### config.mk
export PLATFORM = ihp-sg13g2
export DESIGN_NAME = id_stage_pipelined
export DESIGN_NICKNAME = d
export VERILOG_FILES = /design/src/rtl/id_stage_pipelined.sv
export SDC_FILE = /design/constraint.sdc
export NUM_CORES = 1
export LEC_CHECK = 0
export BUFFER_PORTS_ARGS = -buffer_cell sg13g2_buf_4
export CAP_MARGIN = 30
export CORE_ASPECT_RATIO = 0.5
export CORE_MARGIN = 20
export CORE_UTILIZATION = 35
export DETAILED_ROUTE_END_ITERATION = 8
export GPL_ROUTABILITY_DRIVEN = 0
export PLACE_DENSITY = 0.7
export SLEW_MARGIN = 5
export SYNTH_ARGS = -nofsm -noshare
export SYNTH_HDL_FRONTEND = slang
export SYNTH_SLANG_ARGS = --single-unit
### constraint.sdc
create_clock -name clk -period 1.73 [get_ports clk]
set_clock_uncertainty 0.2 [all_clocks]
set_input_delay 0.4325 -clock clk [delete_from_list [all_inputs] [get_ports clk]]
set_output_delay 0.4325 -clock clk [all_outputs]
set_load 0.01 [all_outputs]
### src/rtl/id_stage_pipelined.sv
// RV32I decode into a registered ID/EX stage with one cycle of latency; load-use hazards insert counted bubbles.
// Backpressure: ex_ready low holds ID/EX and drops id_ready; flush kills ID/EX and refuses the presented instruction.
module id_stage_pipelined #(
  parameter int WORD_BITWIDTH       = 32,
  parameter int REG_NUM_BITWIDTH    = 5,
  parameter int BUBBLE_CNT_BITWIDTH = 16,
  parameter int HAZARD_EN           = 1
) (
  input  logic                           clk,
  input  logic                           rst_n,
  input  logic                           if_valid,
  input  logic [WORD_BITWIDTH-1:0]       if_pc,
  input  logic [WORD_BITWIDTH-1:0]       if_instruction,
  output logic                           id_ready,
  input  logic                           flush,
  input  logic                           ex_ready,
  output logic                           ex_valid,
  output logic [WORD_BITWIDTH-1:0]       ex_pc,
  output logic [WORD_BITWIDTH-1:0]       ex_imm,
  output logic [REG_NUM_BITWIDTH-1:0]    ex_rs1,
  output logic [REG_NUM_BITWIDTH-1:0]    ex_rs2,
  output logic [REG_NUM_BITWIDTH-1:0]    ex_rd,
  output logic [6:0]                     ex_opcode,
  output logic [3:0]                     ex_inst_ALU,
  output logic                           ex_branch,
  output logic                           ex_jump,
  output logic                           ex_memRead,
  output logic                           ex_memToReg,
  output logic                           ex_memWrite,
  output logic                           ex_ALUSrc,
  output logic                           ex_regWrite,
  output logic [1:0]                     ex_ALUOp,
  output logic                           ex_illegal,
  output logic [BUBBLE_CNT_BITWIDTH-1:0] bubble_count
);

  localparam logic [6:0] OP_R     = 7'b0110011;
  localparam logic [6:0] OP_LOAD  = 7'b0000011;
  localparam logic [6:0] OP_IMM   = 7'b0010011;
  localparam logic [6:0] OP_JALR  = 7'b1100111;
  localparam logic [6:0] OP_STORE = 7'b0100011;
  localparam logic [6:0] OP_BR    = 7'b1100011;
  localparam logic [6:0] OP_LUI   = 7'b0110111;
  localparam logic [6:0] OP_AUIPC = 7'b0010111;
  localparam logic [6:0] OP_JAL   = 7'b1101111;

  typedef struct packed {
    logic       branch;
    logic       jump;
    logic       mem_read;
    logic       mem_to_reg;
    logic       mem_write;
    logic       alu_src;
    logic       reg_write;
    logic [1:0] alu_op;
    logic       illegal;
  } ctrl_t;

  logic [WORD_BITWIDTH-1:0]    ins;
  logic [6:0]                  dec_opcode;
  logic [REG_NUM_BITWIDTH-1:0] dec_rs1, dec_rs2, dec_rd;
  logic [WORD_BITWIDTH-1:0]    dec_imm;
  ctrl_t                       dec_ctrl;
  ctrl_t                       ex_ctrl;
  logic                        rs1_used, rs2_used;
  logic                        hazard, advance;

  assign ins        = if_instruction;
  assign dec_opcode = ins[6:0];
  assign dec_rd     = ins[7 +: REG_NUM_BITWIDTH];
  assign dec_rs1    = ins[15 +: REG_NUM_BITWIDTH];
  assign dec_rs2    = ins[20 +: REG_NUM_BITWIDTH];

  always_comb begin
    dec_ctrl = '0;
    dec_imm  = '0;
    rs1_used = 1'b0;
    rs2_used = 1'b0;
    case (dec_opcode)
      OP_R: begin
        dec_ctrl.reg_write = 1'b1;
        dec_ctrl.alu_op    = 2'b10;
        rs1_used = 1'b1;
        rs2_used = 1'b1;
      end
      OP_LOAD: begin
        dec_ctrl.mem_read   = 1'b1;
        dec_ctrl.mem_to_reg = 1'b1;
        dec_ctrl.alu_src    = 1'b1;
        dec_ctrl.reg_write  = 1'b1;
        dec_imm  = {{20{ins[31]}}, ins[31:20]};
        rs1_used = 1'b1;
      end
      OP_IMM: begin
        dec_ctrl.alu_src   = 1'b1;
        dec_ctrl.reg_write = 1'b1;
        dec_ctrl.alu_op    = 2'b11;
        dec_imm  = {{20{ins[31]}}, ins[31:20]};
        rs1_used = 1'b1;
      end
      OP_JALR: begin
        dec_ctrl.jump      = 1'b1;
        dec_ctrl.reg_write = 1'b1;
        dec_ctrl.alu_src   = 1'b1;
        dec_imm  = {{20{ins[31]}}, ins[31:20]};
        rs1_used = 1'b1;
      end
      OP_STORE: begin
        dec_ctrl.mem_write = 1'b1;
        dec_ctrl.alu_src   = 1'b1;
        dec_imm  = {{20{ins[31]}}, ins[31:25], ins[11:7]};
        rs1_used = 1'b1;
        rs2_used = 1'b1;
      end
      OP_BR: begin
        dec_ctrl.branch = 1'b1;
        dec_ctrl.alu_op = 2'b01;
        dec_imm  = {{20{ins[31]}}, ins[7], ins[30:25], ins[11:8], 1'b0};
        rs1_used = 1'b1;
        rs2_used = 1'b1;
      end
      OP_LUI, OP_AUIPC: begin
        dec_ctrl.alu_src   = 1'b1;
        dec_ctrl.reg_write = 1'b1;
        dec_imm = {ins[31:12], 12'b0};
      end
      OP_JAL: begin
        dec_ctrl.jump      = 1'b1;
        dec_ctrl.reg_write = 1'b1;
        dec_imm = {{12{ins[31]}}, ins[19:12], ins[20], ins[30:21], 1'b0};
      end
      default: dec_ctrl.illegal = 1'b1;
    endcase
  end

  // Only a load still sitting in ID/EX can be too late to forward from.
  assign hazard = (HAZARD_EN != 0) && ex_valid && ex_ctrl.mem_read && (ex_rd != '0) &&
                  ((rs1_used && (ex_rd == dec_rs1)) || (rs2_used && (ex_rd == dec_rs2))) &&
                  if_valid;
  assign advance  = !ex_valid || ex_ready;
  assign id_ready = advance && !hazard && !flush;

  always_ff @(posedge clk or negedge rst_n) begin
    if (!rst_n) begin
      ex_valid     <= 1'b0;
      ex_pc        <= '0;
      ex_imm       <= '0;
      ex_rs1       <= '0;
      ex_rs2       <= '0;
      ex_rd        <= '0;
      ex_opcode    <= '0;
      ex_inst_ALU  <= '0;
      ex_ctrl      <= '0;
      bubble_count <= '0;
    end else if (flush) begin
      ex_valid <= 1'b0;
    end else if (advance) begin
      if (hazard) begin
        ex_valid <= 1'b0;
        if (bubble_count != '1)
          bubble_count <= bubble_count + BUBBLE_CNT_BITWIDTH'(1);
      end else begin
        ex_valid <= if_valid;
        if (if_valid) begin
          ex_pc       <= if_pc;
          ex_imm      <= dec_imm;
          ex_rs1      <= dec_rs1;
          ex_rs2      <= dec_rs2;
          ex_rd       <= dec_rd;
          ex_opcode   <= dec_opcode;
          ex_inst_ALU <= {ins[30], ins[14:12]};
          ex_ctrl     <= dec_ctrl;
        end
      end
    end
  end

  assign ex_branch   = ex_ctrl.branch;
  assign ex_jump     = ex_ctrl.jump;
  assign ex_memRead  = ex_ctrl.mem_read;
  assign ex_memToReg = ex_ctrl.mem_to_reg;
  assign ex_memWrite = ex_ctrl.mem_write;
  assign ex_ALUSrc   = ex_ctrl.alu_src;
  assign ex_regWrite = ex_ctrl.reg_write;
  assign ex_ALUOp    = ex_ctrl.alu_op;
  assign ex_illegal  = ex_ctrl.illegal;

endmodule

======== Yosys cells after proc, flatten, opt, wreduce, memory -nomap -nowiden ========
Index checks and enable logic that the tools add are counted.
word-level totals
  register bits after elaboration ......... 117
  bits of input ports ..................... 69
  output and inout port bits .............. 118
cells by class
  add/sub/neg operators ................... 1
  equal/unequal tests ..................... 12
  muxes and demuxes ....................... 14
  bitwise gates (word level) .............. 2
  reduce and logical (&&, ||, !) cells .... 25
operators by type and width
  kind                     number
  $pmux W32 S5             1
  $eq A7 B6 Y1 const B     3
  $eq A7 B7 Y1 const B     3
  $add A16 B1 Y16 const B  1
  $ne A16 B16 Y1 const B   1
  $eq A7 B5 Y1 const B     2
  $reduce_or A6 Y1         2
  $mux W1                  11
  $eq A5 B5 Y1             2
  $reduce_or A9 Y1         1
  $logic_and A1 B1 Y1      8
  $reduce_and A4 Y1        2
  $eq A7 B2 Y1 const B     1
  $reduce_or A7 Y1         1
  $pmux W2 S3              1
  $reduce_or A3 Y1         2
  $reduce_bool A5 Y1       1
  $reduce_or A2 Y1         2
  $logic_not A1 Y1         3
  $logic_or A1 B1 Y1       2
  $mux W2                  1
  $not A1 Y1               2
  $reduce_bool A2 Y1       1

======== Longest topological paths before layout ========
  word-level depth ........................ 10
  depth in mapped cells ................... 10

======== Worst setup path before layout ========
No wires, ideal clock.
  kind .................................... in2out
  from .................................... in if_instruction[3]
  to ...................................... out id_ready
  arrival time ............................ 1.253 ns
  required time ........................... 1.097 ns
  path slack .............................. -0.155 ns
  stages .................................. 8
  cell sequence ........................... buf_8 -> nand3b_1 -> nor4_2 -> and4_2 -> nor2_1 -> buf_4 -> nor2_1 -> nor2_1
on the way
  word-level cells in the longest chain between the ends .. 10
RTL lines
  element                                                                RTL line  RTL
  start: declaration                                                     13        input logic [WORD_BITWIDTH-1:0] if_instruction,
  $eq A7 B6 Y1 (tied with other cells)                                   79        case (dec_opcode)
  $reduce_or A6 Y1 (no source line) or $reduce_or A3 Y1 (tied branches)  n/a
  $mux W1                                                                79
  $logic_and A1 B1 Y1                                                    138       ((rs1_used && (ex_rd == dec_rs1)) || (rs2_used && (ex_rd == dec_rs2))) &&
  $logic_or A1 B1 Y1 (*)                                                 138
  $logic_and A1 B1 Y1 (*)                                                137       assign hazard = (HAZARD_EN != 0) && ex_valid && ex_ctrl.mem_read && (ex_rd != '0) &&
  $logic_and A1 B1 Y1 (*)                                                138
  $logic_not A1 Y1 (*)                                                   141       assign id_ready = advance && !hazard && !flush;
  $logic_and A1 B1 Y1 (*) (2 in series)                                  141
  end: declaration                                                       14        output logic id_ready,
Mark *: on every way between the ends. The rest lies on a longest branch, timed or not.

======== Final worst setup path ========
  from .................................... reg ex_rd[2]
  to ...................................... out id_ready
on the way
  word-level cells in the longest chain between the ends .. 8
RTL lines
  element                                RTL line  RTL
  start: declaration                     22        output logic [REG_NUM_BITWIDTH-1:0] ex_rd,
  start signal: assignment               169       ex_rd <= dec_rd;
  $eq A5 B5 Y1                           138
  $logic_and A1 B1 Y1                    138
  $logic_or A1 B1 Y1                     138
  $logic_and A1 B1 Y1 (*)                137
  $logic_and A1 B1 Y1 (*)                138
  $logic_not A1 Y1 (*)                   141
  $logic_and A1 B1 Y1 (*) (2 in series)  141
Marked as above.

==> results.ini <==
[route]
firstDrtPassIters=4
vias=4501
wire_per_inst_um=32.53
vias_per_cell=5.785
drt_iter0_drc=245
drt-total-wl_mm=25.31
drc=0
antenna_left=0

[clock_tree]
htreeDepth=5
clockBufferDepth=3
cts_made_buffers=49
cts-root-buf=buf_8
clk_pin_slew_ns=0.02
cts_tree=built
clock-sinks=116
insertion_delay_ns=0.36

[hold_path]
holdPathStages=3
hp-class=in -> reg

[grt]
grt_pass1_vias=4796
antenna_found_initial=0
grt_pass1_wl_mm=37.76
grt_max_degree=17
grt-ovfl-total=0
grt_usage_pct=7.542

[worst_setup_path]
cp_cell_sequence=buf_1 -> nor3_1 -> a21o_1 -> nor2_2 -> nor2_2 -> buf_4
end_kind=primary output
reg2reg_from=ex_rd[2]
crit_path_max_incr_delay_ns=0.24
r2r_slack_ns=0.05
critPathLaunch=ex_rd[2]
cp.arrival_ns=1.32
worstPathMaxFanout=5
startpoint_type=flop
r2r-end=ex_imm[12]
cp.required_ns=1.10
critPathKind=reg -> out
crit_path_end=id_ready
reg2regPathDepth=10
cp_slowest_cell=nor3_1
worst_path_most_repeated_cell=nor2_2

[synthesis]
synth_seq_cells=116
syn_inst=438
netlist.top_cell.by_area=dfrbpq_1
syn_area_um2=9885
yosys-top-cells-area=dfrbpq_1 57%, mux2_1 15%, buf_8 2.6%
synth_nets=507
synth_area_per_cell_um2=22.57
synth_top_area_share_pct=57.49
synth.most_common_cell=dfrbpq_1
ys_warn_count=1
synth-main-ff-cell=dfrbpq_1
ys_seq_area_share_pct=57.49
synth_common_cells=116 x dfrbpq_1, 82 x mux2_1, 24 x nand2_1
yosysUniqueCellTypes=34

[sta]
finalWorstSetupSlack_ns=-0.2213
setup_viol=1
hold_viol=0
tns_ns=-0.2213
min_period_ns=1.951
worst_slew_pin_slew_ns=0.2737
fanout_violations=1
fmax_mhz=512.5
relSlewSlack_pct=89.08
fin_crit_sh_pct=112.8
rsz0062_at_grt=true
finalMaxSlewViolations=0

[floorplanning]
fp-row-count=30
dieArea_um2=44100
nWellTaps=0
ioPinCount=187
initial_core_util_pct=36.76
die_x_um=277.7
die_h_um=158.8
core_area_um2=26890

[flow_run]
cap_violations=0

[place]
placed_cells=701
place_ws_ns=-0.3845
dp.final_hpwl_mm=19.91
portBuffers=186

[status]
violations=max-fanout violations, negative setup slack
status=complete, but fails checks

[final_layout]
instances_no_fill=778
final_net_count=837
n_antenna_cell=0
syn2layout_area_growth_pct=54.13
drive_above_1_share_pct=40.10

[pwr]
p_leak_uw=0.8932
total_power_uw=8925
p_per_area_nw_per_um2=585.8
ir_drop_mv=16.63

-- area by class of cell --
cell class              instances  area (µm²)
clock buffers                  49        1504
clock inverters                12       65.32
fillers                      1328       11650
inverters                      20       108.9
multi-input cells             275        3620
flip-flops and latches        116        5690
repair buffers                306        4248
-- critical path: cells and delay by family (launching register included) --
kind	cells	cell delay (ns)
AND/OR/NAND/NOR	3	0.36
AO/OA/AOI/OAI	1	0.23
buffers and inverters	2	0.18
flip-flops	1	0.20
-- power by group --
| part | total (µW) | internal, µW | switching (µW) |
|---|---|---|---|
| Sequential | 4060 | 3940 | 116 |
| Clock | 3860 | 2760 | 1100 |
| Combinational | 1000 | 625 | 379 |
| Total | 8930 | 7320 | 1600 |
-- layer usage --
layer   wire [µm]  part of all wire [%]  vias to the layer above  global-route usage, %
Metal1          -                     -                     2304                      -
Metal2      16030                    63                     2097                  21.69
Metal3       8639                    34                      100                  9.581
Metal4        647                   2.6                        0                 0.2331
Metal5          0                     0                        -                      0
-- what timing repair did --
item | in CTS | in global routing
resized for setup | 35 | 2
hold buffers | 1 | 0
setup endpoints to repair | 9 | 101
setup buffers | 15 | 6
hold endpoints to repair | 1 | 0
pin swaps | 7 | 4
-- registers in the layout, indices dropped and copies added (netlist names), 2 cells and up --
signal	count
bubble_count	16
ex_opcode	7
ex_ALUOp	2
ex_pc	32
ex_inst_ALU	4
ex_rs2	5
ex_rd	5
ex_imm	32
ex_rs1	5
-- how the worst min path moves through the flow --
stage	startpoint	to	slack (ns)
after floorplan	bubble_count[7]	bubble_count[7]	0.09
after global placement	bubble_count[7]	bubble_count[7]	0.08
after detailed placement	bubble_count[3]	bubble_count[3]	0.08
after CTS	if_instruction[14]	ex_imm[14]	0.02
after global routing	if_instruction[14]	ex_imm[14]	0.01
final	if_instruction[13]	ex_imm[13]	0.04
-- cell usage in the layout (no fill, tap or decap) --
master and count:
nor3_1 9, nor2_2 5, nand2_1 24, xor2_1 11, nand3b_1 2, buf_16 24
o21ai_1 14, nor3_2 1, buf_2 13, nor2b_1 7, a22oi_1 9, buf_4 190
or2_1 2, inv_1 32, and2_1 6, buf_1 75, dlygate4sd3_1 1, mux2_1 82
a21o_1 13, a21oi_1 6, nor2_1 15, xnor2_1 13, buf_8 52, nor4_1 8
nand2_2 2, dfrbpq_2 4, nand4_1 10, and3_2 1, and4_2 1, nand2b_1 6
or2_2 2, and3_1 1, nand3_1 8, nor2b_2 2, nor4_2 5, mux2_2 10
dfrbpq_1 112
-- kinds of logic (layout without fill, tap and decap cells) --
logic type	after synthesis	in the layout	share of synthesized area, %
AO/OA/AOI/OAI	42	42	4.494
XOR/XNOR	24	24	3.524
buffers and inverters	47	387	6.223
flip-flops	116	116	57.49
multiplexers	92	92	17.07
AND/OR/NAND/NOR	117	117	11.20
-- metrics by stage --
stage	hold WS, ns	util (%)	area [µm²]
2_1_floorplan	0.09124	-	9948
3_3_place_gp	0.08202	48.95	13160
3_5_place_dp	0.08471	48.97	13170
4_1_cts	0.01535	56.56	15210
5_1_grt	0.01381	56.66	15240
6_report	0.04018	56.66	15240
Power figures use the tool's default switching activity.
